--- config.mk ---
export PLATFORM = asap7
export DESIGN_NAME = cascade_stage_ctrl
export DESIGN_NICKNAME = d
export VERILOG_FILES = /design/src/rtl/cascade_stage_ctrl.sv
export SDC_FILE = /design/constraint.sdc
export NUM_CORES = 1
export LEC_CHECK = 0
export BUFFER_PORTS_ARGS = -buffer_cell BUFx3_ASAP7_75t_R
export CORE_MARGIN = 0.75
export CORE_UTILIZATION = 42
export CORNER = WC
export CTS_CLUSTER_DIAMETER = 10
export DETAILED_ROUTE_END_ITERATION = 8
export GPL_TIMING_DRIVEN = 0
export SLEW_MARGIN = 20
export SYNTH_ARGS = -nofsm -noshare
export SYNTH_HDL_FRONTEND = slang
export SYNTH_SLANG_ARGS = --single-unit
--- constraint.sdc ---
# times in ps, capacitances in fF
create_clock -name clk -period 990 [get_ports clk]
set_input_delay 0 -clock clk [delete_from_list [all_inputs] [get_ports clk]]
set_output_delay 0 -clock clk [all_outputs]
set_load 1 [all_outputs]
--- src/rtl/cascade_stage_ctrl.sv ---
// Cascade stage sequencer: walks one detection window through every stage,
// issuing feature requests and summing the returned leaves against each stage threshold.
module cascade_stage_ctrl #(
    parameter  int FEATURE_NUM = 2913,
    parameter  int STAGE_NUM   = 25,
    parameter  int W_LEAF      = 14,
    parameter  int W_ACC       = 22,
    localparam int W_ADDR_FEAT = $clog2(FEATURE_NUM),
    localparam int W_STAGE     = $clog2(STAGE_NUM)
) (
    input  logic                       clk,
    input  logic                       rst,
    input  logic                       win_valid,
    output logic                       win_ready,
    output logic                       stage_rd,
    output logic [W_STAGE-1:0]         stage_addr,
    input  logic signed [W_ACC-1:0]    stage_threshold,
    input  logic [W_ADDR_FEAT-1:0]     stage_last_feat,
    output logic                       feat_valid,
    input  logic                       feat_ready,
    output logic [W_ADDR_FEAT-1:0]     feat_addr,
    input  logic                       leaf_valid,
    output logic                       leaf_ready,
    input  logic signed [W_LEAF-1:0]   leaf_data,
    input  logic                       leaf_eot,
    output logic                       res_valid,
    input  logic                       res_ready,
    output logic                       res_detect,
    output logic [W_STAGE-1:0]         res_stage,
    output logic                       err_eot
);

    typedef enum logic [2:0] {IDLE, LOAD, SWAIT, RUN, DECIDE, RESULT} state_t;

    localparam logic signed [W_ACC-1:0] ACC_MAX = {1'b0, {(W_ACC-1){1'b1}}};
    localparam logic signed [W_ACC-1:0] ACC_MIN = {1'b1, {(W_ACC-1){1'b0}}};
    localparam logic [W_STAGE-1:0]      LAST_STAGE = W_STAGE'(STAGE_NUM - 1);

    state_t state, state_nxt;

    logic [W_STAGE-1:0]      stage;
    // One extra bit so the pointer can sit past last_reg without wrapping onto index 0.
    logic [W_ADDR_FEAT:0]    feat_ptr;
    logic [W_ADDR_FEAT:0]    first_reg;
    logic [W_ADDR_FEAT:0]    last_reg;
    logic [W_ADDR_FEAT:0]    recv_cnt;
    logic [W_ADDR_FEAT:0]    stage_cnt;
    logic signed [W_ACC-1:0] thr_reg;
    logic signed [W_ACC-1:0] acc;
    logic signed [W_ACC-1:0] acc_sat;
    logic signed [W_ACC:0]   sum_wide;
    logic [W_ACC:0]          leaf_ext;
    logic                    leaf_fire;
    logic                    feat_fire;
    logic                    stage_end;
    logic                    pass;

    assign stage_cnt = last_reg - first_reg + 1'b1;
    assign leaf_fire = (state == RUN) && leaf_valid;
    assign feat_fire = feat_valid && feat_ready;
    assign stage_end = leaf_fire && ((recv_cnt + 1'b1) == stage_cnt);
    assign pass      = (acc >= thr_reg);

    // Sum in one extra bit and clamp when the sign of the result disagrees with the carry.
    always_comb begin
        leaf_ext = {{(W_ACC + 1 - W_LEAF){leaf_data[W_LEAF-1]}}, leaf_data};
        sum_wide = {acc[W_ACC-1], acc} + leaf_ext;
        if (sum_wide[W_ACC] != sum_wide[W_ACC-1])
            acc_sat = sum_wide[W_ACC] ? ACC_MIN : ACC_MAX;
        else
            acc_sat = sum_wide[W_ACC-1:0];
    end

    always_ff @(posedge clk) begin
        if (!rst)
            state <= IDLE;
        else
            state <= state_nxt;
    end

    always_comb begin
        state_nxt = state;
        case (state)
            IDLE:    if (win_valid) state_nxt = LOAD;
            LOAD:    state_nxt = SWAIT;
            SWAIT:   state_nxt = RUN;
            RUN:     if (stage_end) state_nxt = DECIDE;
            DECIDE:  state_nxt = (pass && stage != LAST_STAGE) ? LOAD : RESULT;
            RESULT:  if (res_ready) state_nxt = IDLE;
            default: state_nxt = IDLE;
        endcase
    end

    always_comb begin
        win_ready  = (state == IDLE);
        stage_rd   = (state == LOAD);
        feat_valid = (state == RUN) && (feat_ptr <= last_reg);
        leaf_ready = (state == RUN);
        res_valid  = (state == RESULT);
    end

    assign stage_addr = stage;
    assign feat_addr  = feat_ptr[W_ADDR_FEAT-1:0];

    always_ff @(posedge clk) begin
        if (!rst) begin
            stage      <= '0;
            feat_ptr   <= '0;
            first_reg  <= '0;
            last_reg   <= '0;
            recv_cnt   <= '0;
            thr_reg    <= '0;
            acc        <= '0;
            res_detect <= 1'b0;
            res_stage  <= '0;
            err_eot    <= 1'b0;
        end else begin
            case (state)
                IDLE: begin
                    if (win_valid) begin
                        stage    <= '0;
                        feat_ptr <= '0;
                        acc      <= '0;
                    end
                end
                SWAIT: begin
                    thr_reg   <= stage_threshold;
                    last_reg  <= {1'b0, stage_last_feat};
                    first_reg <= feat_ptr;
                    recv_cnt  <= '0;
                end
                RUN: begin
                    if (feat_fire)
                        feat_ptr <= feat_ptr + 1'b1;
                    if (leaf_fire) begin
                        acc      <= acc_sat;
                        recv_cnt <= recv_cnt + 1'b1;
                        if (leaf_eot != stage_end)
                            err_eot <= 1'b1;
                    end
                end
                DECIDE: begin
                    if (pass && stage != LAST_STAGE) begin
                        stage    <= stage + 1'b1;
                        acc      <= '0;
                        feat_ptr <= last_reg + 1'b1;
                    end else begin
                        res_detect <= pass;
                        res_stage  <= stage;
                    end
                end
                default: ;
            endcase
        end
    end

endmodule

==> impl.org, run 1 <==
** Timing
- Setup-failing EPs final :: 0
- FMAX :: 1042 MHz
- For the final database, setup skew stands at ~12 ps.
- The smallest clock period supported by the final layout is computed as approximately 960 ps.
- Final worst setup slack :: approximately 30 ps
- Final Cycle Share :: a little over nine tenths
- Actual slew at the worst max-slew pin :: ~170 ps
- The count of final max-slew check failures is 0.
- Adding up every negative setup slack in the final design gives 0 ps.
- Hold Fails Final Rpt :: 0
- Worst rel slew slack :: roughly 46%

** Power and ir drop
- Total power per unit cell area :: between 3000 and 4000 nW/um2
- Of the total power, registers draw 27.5%.
- Cell leakage power :: about 2100 nW
- For this design the total switching power over the nets is between 150 and 200 uW.
- Switching portion of total power :: a little over a third
- Combinational cells account for between 50% and 60% of the total power.
- Internal cell power :: between 300 and 400 uW
- Power after layout :: around 510 uW
- Worst IR drop on VDD :: roughly 1 mV
- Clock network fraction of total power :: between 10 and 15%

** Yosys
- For this run, the register share of the synthesized area comes to approximately a quarter.
- Flops & latches, synth :: 110
- Each instance of the synthesized netlist takes up on average 0.1203 um2.
- Distinct cells, synth :: 39
- For this run, the number of Yosys warnings is 1.
- Async set-reset flop share out of synthesis :: 0%
- Most instantiated flip-flop cell in the synthesis netlist :: DFFHQNx1_ASAP7_75t_R
- Post-Synthesis Cell Area :: about 130 um2
- Mapped Nets :: 1123
- Synth Instances :: between 1000 and 1500

** Setup path
- Critical-path cell with the highest stage delay :: FAx1_ASAP7_75t_R
- Critical path class :: flip-flop to flip-flop
- Critical path fanouts, max :: 5
- STA puts the critical path data required time at 1081 ps.
- In this design, the stage delay of the slowest critical-path cell is roughly 140 ps.
- Data arrives at the worst endpoint at between 1000 and 1500 ps.
- STA classifies the critical path startpoint as a flip-flop.
- Critical path capture point type :: flip-flop
- Crit-path cells :: INVx1 -> NAND2x1 -> FAx1 -> AND2x2 -> OA211x2 -> OA33x2 -> OR3x1 -> OA211x2 -> XNOR2x2 -> AND5x1 -> AND4x1 -> AND5x1 -> AO221x2 -> BUFx2

** CTS
- The clock net in this run drives a total of between 100 and 150 sinks.
- Clock tree root buffer cell :: BUFx4_ASAP7_75t_R
- Counting along the longest clock path gives a buffer depth of 2.
- For the worst-skew pair, the clock arrives at the later sink with an insertion delay of 108 ps.
- The H-tree was split into 3 levels.
- Clock tree synthesis inserted a total of 9 buffers.
- After clock tree synthesis, the clock-pin slew on the worst setup and hold paths is 53 ps.
- TritonCTS clock tree :: done

** Final layout
- 0 antenna diodes ended up in the layout.
- Fraction of layout instances using a drive strength above 1 :: 53.38%
- The net count of the finished layout is ~1300.
- Layout overhead on the synthesized area :: 17.48%
- Post-layout instance area :: 150.1 um2

** Die
- Boundary pin count :: 84
- The die is 18.94 um tall.
- From left edge to right edge, the die measures around 19 um.
- The die covers about 360 um2.
- Effective utilization at floorplan :: a little over two fifths
- After floorplanning, the core was divided into between 60 and 70 placement rows.
- CORE AREA :: approximately 300 um2

** Flow run
- Max-cap violation count :: 0

** Placement
- Routability congestion estimate :: a little under 0.6
- Summing all placed instances gives a cell area of approximately 140 um2.
- I/O Buffers :: 83
- DP HPWL :: 2247 um
- OpenSTA, run right after detailed placement, puts the worst setup slack at -119.9 ps.

** Detailed routing
- Number of DRC markers in iteration 0 :: ~180
- After detailed routing, the average wire length per cell comes to between 2 and 2.5 um.
- Average via count per standard cell :: a little over 7
- 1st-pass router iterations :: 4
- In the routed design, unresolved DRC markers number 0.
- The count of nets left with antenna violations once routing finished came out at 0.
- The routed layout has roughly 10000 vias.
- Summed over all layers, the routed wires come to slightly below 3000 um.

** GRT
- The first global-routing pass estimated ~4600 um of wire.
- Number of global-route vias before repair :: slightly above 9000
- After global routing the overflow that remains totals 0.
- Global routing used between 10% and 20% of the available tracks.
- Maximum number of pins on one net before global-route repair :: 20

** Worst hold path
- The min-delay analysis places its worst path in the category input pin to flip-flop.

** Outcome
- Run status :: finished, final reports clean
==> cells in the mapped netlist (all sizes together) (15+ instances only) <==
cell type | count | area [um2]
AO21 | 51 | 4.461
MAJ | 20 | 2.624
BUF | 124 | 9.112
AND2 | 55 | 4.811
XNOR2 | 84 | 13.49
DFFHQN | 110 | 32.08
OR2 | 18 | 1.575
AND3 | 35 | 3.062
OA211 | 73 | 8.515
XOR2 | 31 | 4.972
AO22 | 15 | 1.968
AOI21 | 20 | 2.333
NOR2 | 42 | 3.674
NAND2 | 89 | 7.786
OAI21 | 16 | 1.866
AO32 | 18 | 2.100
INV | 99 | 4.330
OA21 | 54 | 5.511
OR3 | 36 | 3.149
==> power groups by stage <==
stage	logic, mW	clock network [mW]	registers (mW)
finish	0.298	0.0719	0.140
global route	0.312	0.0763	0.142
CTS	0.297	0.0728	0.140
detailed placement	0.290	0	0.145
global placement	0.290	0	0.145
floorplan	0.253	0	0.143
==> repair_timing <==
item,CTS,global route
hold buffers,92,2
pin swaps,6,6
setup endpoints to repair,21,20
endpoints found under the hold margin,51,2
setup buffers,12,8
gates resized for setup,1,5
==> cell usage in the layout, fill, tap and decap left out, drive strengths merged, types with 2 or more instances in the layout <==
cell | synthesis | layout
AO221 | 5 | 5
FA | 6 | 6
OA21 | 54 | 54
DFFHQN | 110 | 110
OAI22 | 4 | 4
NAND3 | 4 | 4
AO21 | 51 | 51
AO22 | 15 | 15
XOR2 | 31 | 31
AOI22 | 4 | 4
OA31 | 2 | 2
XNOR2 | 84 | 84
CKINVDC | 0 | 3
INV | 99 | 100
AND2 | 55 | 55
OR5 | 4 | 4
MAJ | 20 | 20
OR2 | 18 | 18
AO32 | 18 | 18
AOI221 | 5 | 5
OR4 | 12 | 12
NAND2 | 89 | 89
AND4 | 7 | 7
AOI21 | 20 | 20
OR3 | 36 | 36
BUF | 124 | 332
AOI211 | 3 | 3
OA211 | 73 | 73
OAI21 | 16 | 16
AND5 | 11 | 11
NOR2 | 42 | 42
AND3 | 35 | 35
==> metrics by stage <==
stage | utilization (%) | hold slack, ps | cells
floorplan | - | 21.00 | 1062
global placement | 46.19 | 51.01 | 1273
detailed placement | 46.19 | 51.04 | 1273
CTS | 49.70 | 3.024 | 1393
global route | 49.97 | 0.04170 | 1402
finish | 49.97 | 8.460 | 1402
==> per-layer routing <==
layer	routed length, um	global-route usage [%]	up-vias
M1	-	-	3987
M2	1299	24.97	5533
M3	1391	19.85	395
M4	179	2.045	64
M5	51	1.819	0
M6	0	0	0
M7	0	0	-
==> path summary, 6_finish.rpt <==
kind | startpoint | endpoint | slack [ps] | depth (start not counted)
min reg2reg | res_detect | res_detect | 88 | 1
max | last_reg[2] | err_eot | 30 | 14
max reg2reg | last_reg[2] | err_eot | 30 | 14
min | leaf_data[0] | acc[0] | 8 | 5
==> cell type report <==
class / count / area [um2]
multi-input combinational: 729 / 82.30
clock inverter: 4 / 1.064
inverter: 99 / 4.330
tap: 128 / 3.732
sequential: 110 / 32.08
fill: 1672 / 150.3
timing repair buffer: 197 / 15.64
buffer: 123 / 9.113
clock buffer: 12 / 1.866
==> critical path: cells and delay by family, from the launching register on <==
kind	cells	cell delay (ps)
flops	1	122
fa+ha+maj	1	142
buf+inv	2	76
xor+xnor	1	50
simple gates	6	338
compound gates	4	215
==> cells by family after synthesis <==
kind of cell / synth area share (%)
flops: 25.10
buf+inv: 10.52
simple gates: 22.21
compound gates: 24.71
xor+xnor: 14.44
fa+ha+maj: 3.012
Note: power is estimated with default switching activity, not from simulation.
==> inputs of run 2 (changes only) <==
- GPL_ROUTABILITY_DRIVEN: not set -> 0
- PLACE_DENSITY_LB_ADDON: not set -> 0.2
==> impl.org, run 2 (synthesis results as in run 1) <==
** Outcome
- The flow ran to the end, and the final reports show no timing, DRC or antenna violations.

** Detailed routing
- The wire length reported by the detailed router was 2900 um (-0.72%).
- The detailed-router iteration count before antenna repair came to 4 (unchanged).
- Average via count per standard cell :: 7.174 (+0.79%)
- Number of vias in the routed layout :: 9965 (-0.14%)
- Antenna Violating Nets Remaining :: 0 (unchanged)
- The routed length per placed instance came to 2.088 um (+0.21%).
- Number of DRC markers in iteration 0 :: 193 (+9.7%)
- The post-detailed-route DRC marker count was 0 (unchanged).

** Setup path
- Critical path capture point type :: flip-flop
- Arrival time at the worst endpoint :: 1062 ps (+11 ps)
- The top fanout value on the critical path came to 7 (+2).
- Startpoint class of the critical path :: flip-flop
- The register-to-register setup slack is 35 ps (+4 ps).
- Critical path class :: flip-flop to flip-flop
- The critical path required time was 1096 ps (+15 ps).

** Placement
- DP HPWL :: 2229 um (-0.77%)
- Placed instance count :: 1273 (unchanged)
- Post-placement cell area :: 138.8 um2 (unchanged)
- I/O Buffers :: 83 (unchanged)

** CTS
- TritonCTS clock tree :: done
- The H-tree level count came to 3 (unchanged).
- The clock-pin transition on the worst setup and hold timing paths was 54 ps (about the same).
- The clock buffer count from CTS was 9 (unchanged).
- The maximum clock path buffer count came to 2 (unchanged).
- The TritonCTS sink count came to 110 (unchanged).
- Clock Latency Late Sink :: 107 ps (about the same)
- Clock tree root buffer cell :: BUFx4_ASAP7_75t_R

** GRT
- The pin count of the biggest net entering global routing was 20 (unchanged).
- Number of global-route vias before repair :: 8968 (-0.96%)
- Global-route wire length before repair :: 4497 um (-2.3%)
- Total overflow reported by the global router :: 0 (unchanged)
- The aggregate global-route resource usage came to 9.786% (-0.26 points).

** Power and ir drop
- The worst ir drop on vdd is 1.105 mV (+11%).
- Power after layout :: 506.0 uW (-0.77%)
- The leakage power summed over all cells is 2089 nW (-1.0%).
- Total power per unit cell area :: 3396 nW/um2 (about the same)

** Worst hold path
- Class of the tightest hold or removal check :: input pin to flip-flop

** Die
- The total core area is 300.5 um2 (unchanged).
- The starting density of the core is 42.53% (unchanged).
- Cell Rows :: 64 (unchanged)
- Die extent in x :: 18.94 um (unchanged)
- The overall die height was 18.94 um (unchanged).
- Boundary pin count :: 84 (unchanged)
- The die area was 358.8 um2 (unchanged).

** Final layout
- Final antenna diode count :: 0 (unchanged)
- Fraction of layout instances using a drive strength above 1 :: 52.82% (-0.56 points)
- Fillers :: 1611 (-3.6%)
- Count of non-filler cells in the finished layout :: 1389 (-0.93%)
- The fraction of the core area covered by cells at the end of the flow is 49.60% (-0.37 points).
- The post-route cell area is 149.0 um2 (-0.74%).
- The library cell used most frequently in the layout, excluding fill and tap cells, is BUFx2_ASAP7_75t_R.
- The library cells used most frequently in the layout, excluding fill and tap cells, are BUFx2_ASAP7_75t_R, DFFHQNx1_ASAP7_75t_R, INVx1_ASAP7_75t_R.
- Layout overhead on the synthesized area :: 16.61%
- The total number of nets in the final design was 1317 (-0.98%).

** Timing
- The post-route worst hold slack was 4.010 ps (-4.450 ps).
- Worst setup skew after layout :: 12.04 ps (-0.2015 ps)
- Final Cycle Share :: 96.51% (-0.43 points)
- The hold violation total from the final report is 0 (unchanged).
- Worst rel slew slack :: 44.74% (-1.3 points)
- The count of final max-slew check failures is 0 (unchanged).
- The total of endpoints with negative setup slack in the final report was 0 (unchanged).
- The worst-margin pin slew was 176.8 ps (+4.285 ps).
- The achievable frequency was 1047 MHz (+0.44%).
- The post-route minimum period came to 955.4 ps (-4.235 ps).
- Unrepaired setup endpoints after global routing :: false

** Flow run
- Max-cap violation count :: 0 (unchanged)
-- run 2: cell types whose count changed in the layout (fill, tap and decap cells not counted) --
cell / change
BUFx3_ASAP7_75t_R: -3
BUFx2_ASAP7_75t_R: -11
AND3x2_ASAP7_75t_R: -1
BUFx24_ASAP7_75t_R: -1
AND3x1_ASAP7_75t_R: +1
BUFx10_ASAP7_75t_R: +2
-- run 2: what timing repair did --
action                                 4_1_cts  5_1_grt
hold buffers                                87        0
setup endpoints to repair                   21       19
setup buffers                               10        3
endpoints found under the hold margin       49        0
resized for setup                            1        2
pin swaps                                    6        4
-- run 2: worst paths after layout --
path | from | to | depth (start not counted)
worst max-delay path | acc[0] | acc[7] | 20
worst max register to register | acc[0] | acc[7] | 20
worst min register to register | res_detect | res_detect | 1
worst min-delay path | leaf_data[11] | acc[11] | 5
-- run 2: final cells by class --
| cell class | instances | area, um2 | area share (%) |
|---|---|---|---|
| tap | 128 | 3.732 | 2.505 |
| buffer | 124 | 9.185 | 6.164 |
| timing repair buffer | 183 | 14.58 | 9.784 |
| inverter | 99 | 4.330 | 2.906 |
| clock buffer | 12 | 1.764 | 1.184 |
| clock inverter | 4 | 1.064 | 0.7142 |
| sequential | 110 | 32.08 | 21.52 |
| multi-input combinational | 729 | 82.29 | 55.22 |
-- run 2: power breakdown --
group | switching [mW] | internal, mW | leakage [nW]
clock network | 0.0390 | 0.0302 | 41.4
logic | 0.131 | 0.164 | 1760
registers | 0.0147 | 0.125 | 284
total | 0.184 | 0.319 | 2090
-- run 2: worst max-delay path, cell delays in order, from the launching register on --
cell and delay [ps]:
DFFHQNx1_ASAP7_75t_R 95, INVx1_ASAP7_75t_R 23, NAND2x1_ASAP7_75t_R 20, FAx1_ASAP7_75t_R 49, FAx1_ASAP7_75t_R 50, INVx1_ASAP7_75t_R 26
MAJx2_ASAP7_75t_R 41, AO221x1_ASAP7_75t_R 47, AND3x1_ASAP7_75t_R 54, AOI211x1_ASAP7_75t_R 51, OAI21x1_ASAP7_75t_R 34, AOI211x1_ASAP7_75t_R 42
AND4x1_ASAP7_75t_R 40, OA21x2_ASAP7_75t_R 35, AO21x1_ASAP7_75t_R 41, FAx1_ASAP7_75t_R 90, BUFx3_ASAP7_75t_R 50, OAI21x1_ASAP7_75t_R 63
OA21x2_ASAP7_75t_R 56, OA21x2_ASAP7_75t_R 33, NOR2x1_ASAP7_75t_R 15
-- run 2: per-layer routing --
metal  GRT usage (%)  up-vias  wire (um)  share of wire (%)
M7                 0        -          0                  0
M6                 0        0          0                  0
M5             1.661        0         51                1.8
M4             2.002       63        207                7.1
M1                 -     3962          -                  -
M3             19.59      484       1373                 47
M2             24.12     5456       1268                 44
-- run 2: metrics by stage --
step	setup TNS, ps	worst slack [ps]
after floorplan	-6.306	-3.376
after CTS	0	4.357
after global routing	0	4.222
after global placement	-1820	-113.1
after detailed placement	-2020	-124.1
final	0	34.59
==> inputs of run 3 (changes only) <==
==> constraint.sdc (replaced) <==
# times in ps, capacitances in fF
create_clock -name clk -period 990 [get_ports clk]
set_input_delay 198 -clock clk [delete_from_list [all_inputs] [get_ports clk]]
set_output_delay 198 -clock clk [all_outputs]
set_load 1 [all_outputs]
==> impl.org, run 3 (synthesis results as in run 1) <==
** Final layout
- Relative to the synthesized area, the layout overhead comes to 10.88%.
- The library cell used most frequently in the layout, excluding fill and tap cells, is BUFx2_ASAP7_75t_R.
- Fraction of layout instances using a drive strength above 1 :: 49.40% (-3.4 points)
- The post-route cell area is 141.7 um2 (-4.9%).
- The number of antenna cells inserted was 0 (unchanged).
- Highest-count cells in the layout ignoring fill and taps :: BUFx2_ASAP7_75t_R, DFFHQNx1_ASAP7_75t_R, INVx1_ASAP7_75t_R
- Nets :: 1226 (-6.9%)

** Die
- The die area was 358.8 um2 (unchanged).
- The I/O pin count came to 84 (unchanged).
- The overall die height is 18.94 um (unchanged).
- The total core area is 300.5 um2 (unchanged).
- The starting density of the core came to 42.53% (unchanged).
- The number of placement rows came to 64 (unchanged).
- Die extent in x :: 18.94 um (unchanged)

** Setup path
- Critical path capture point type :: flip-flop
- The stage delay of the slowest cell on the critical path is 105 ps (+10 ps).
- The critical path required time was 1071 ps (-25 ps).
- The arrival time of data at the critical path endpoint came to 1033 ps (-28 ps).
- Crit-path cells :: INVx1 -> NAND2x2 -> FAx1 -> FAx1 -> INVx1 -> MAJx2 -> AO221x1 -> AND3x2 -> AOI211x1 -> OAI21x1 -> AOI211x1 -> AND4x1 -> OA21x2 -> AO21x1 -> FAx1 -> BUFx3 -> OA21x2 -> BUFx6f -> AO21x1 -> OA21x2
- Critical path class :: flip-flop to flip-flop
- The slowest stage of the critical path is the DFFHQNx1_ASAP7_75t_R cell.
- Startpoint class of the critical path :: flip-flop
- Critical path fanouts, max :: 10 (+3)
- Cell count of the worst reg-to-reg path :: 20 (unchanged)

** Detailed routing
- Wire per inst :: 2.174 um (+4.1%)
- M4 wire length :: 209 um (+0.97%)
- M2 wire length :: 1251 um (-1.3%)
- Aggregate routed wire length :: 2822 um (-2.7%)
- DRC violations left :: 0 (unchanged)
- Average via count per standard cell :: 7.369 (+2.7%)
- Routed length on M3 :: 1298 um (-5.5%)
- Number of DRC markers in iteration 0 :: 230 (+19%)
- The detailed-router iteration count before antenna repair came to 5 (+1).
- Number of vias in the routed layout :: 9565 (-4.0%)
- Antenna Violating Nets Remaining :: 0 (unchanged)

** Timing
- The final worst clock skew came to 8.968 ps (-3.069 ps).
- Period minus WS final :: 952.6 ps (-2.840 ps)
- Final Cycle Share :: 96.22% (-0.29 points)
- FMAX :: 1050 MHz (+0.30%)
- Unrepaired setup endpoints after global routing :: false
- Hold Fails Final Rpt :: 0 (unchanged)
- The worst-margin pin slew came to 166.2 ps (-10.63 ps).
- Final Max Tran Viols :: 0 (unchanged)
- The total of endpoints with negative setup slack in the final report is 0 (unchanged).
- Worst rel slew slack :: 48.06% (+3.3 points)

** CTS
- Total clock sinks :: 110 (unchanged)
- CTS placed an instance of BUFx4_ASAP7_75t_R at the clock tree root.
- Count of H-tree levels built during CTS :: 3 (unchanged)
- TritonCTS clock tree :: done
- Clock input transition at the sequential cells of the worst setup and hold paths :: 53 ps (about the same)
- Clk buf depth :: 2 (unchanged)
- Hold-fix buffers, CTS :: 0 (-100%)
- The clock buffer count from CTS was 9 (unchanged).
- The clock insertion delay at the later pin of the skew report was 103 ps (-4 ps).

** GRT
- The overflow left after global routing came to 0 (unchanged).
- The pin count of the biggest net entering global routing is 20 (unchanged).
- The via count of the first global-routing pass is 8490 (-5.3%).
- The aggregate global-route resource usage is 9.425% (-0.36 points).
- The first-pass GRT wire length came to 4308 um (-4.2%).

** Power and ir drop
- Worst IR drop on VDD :: 1.120 mV (+1.4%)
- Total power per unit cell area :: 3459 nW/um2 (+1.9%)
- Cell leakage power :: 1996 nW (-4.5%)
- The sum of internal, switching and leakage power was 490.2 uW (-3.1%).

** Placement
- The detailed placer's ending HPWL is 2222 um (-0.34%).
- Post-placement cell area :: 139.0 um2 (+0.17%)
- The total of buffers placed on input and output ports was 83 (unchanged).

** Outcome
- Run status :: finished, final reports clean

** Flow run
- The number of max-capacitance violations reported was 0 (unchanged).

** Worst hold path
- Worst hold path depth :: 1 (-4)
- The path class of the tightest hold or removal check is flip-flop to flip-flop.
[run 3: path summary, 6_finish.rpt]
path                                   end        from  slack, ps
worst min-delay path            res_detect  res_detect         91
worst min register to register  res_detect  res_detect         91
worst max-delay path                acc[3]      acc[0]         37
worst max register to register      acc[3]      acc[0]         37
[run 3: layer usage]
layer | part of all wire, % | vias to the layer above | track usage, %
M7 | 0 | - | 0
M6 | 0 | 0 | 0
M5 | 2.2 | 0 | 2.124
M4 | 7.4 | 62 | 1.612
M3 | 46 | 474 | 18.26
M2 | 44 | 5250 | 23.80
M1 | - | 3779 | -
[run 3: final cells by class]
class / instances / area [um2]
fill: 1600 / 158.8
sequential: 110 / 32.08
clock inverter: 6 / 0.8456
inverter: 99 / 4.345
buffer: 124 / 9.258
clock buffer: 10 / 1.123
multi-input combinational: 729 / 82.36
timing repair buffer: 92 / 7.961
tap: 128 / 3.732
[run 3: stage by stage]
step           util [%]  std cells  setup WS, ps  hold slack (ps)  setup TNS [ps]
2_1_floorplan         -       1062        -79.24            82.81           -1090
3_3_place_gp      46.27       1273        -216.5            86.79           -3784
3_5_place_dp      46.27       1273        -220.1            87.93           -3854
4_1_cts           47.08       1295         19.52            89.97               0
5_1_grt           47.16       1298         3.362            96.22               0
6_report          47.16       1298         37.43            90.82               0
[run 3: worst max-delay path: cells and delay by family (launching register included)]
family / cells / cell delay, ps
DFF: 1 / 105
AOI/OAI and AO/OA: 9 / 361
and+or+nand+nor: 3 / 113
buffers and inverters: 4 / 144
adders and majority gates: 4 / 202
[run 3: what timing repair did]
item,in CTS,in global routing
setup buffers,6,3
cloned,0,0
gates resized for setup,0,1
endpoints found under the setup margin,21,20
pin swaps,4,4
[run 3: where the power goes]
group / internal (mW) / switching [mW] / total (mW)
combinational: 0.160 / 0.129 / 0.290
clock: 0.0198 / 0.0395 / 0.0593
sequential: 0.125 / 0.0149 / 0.141
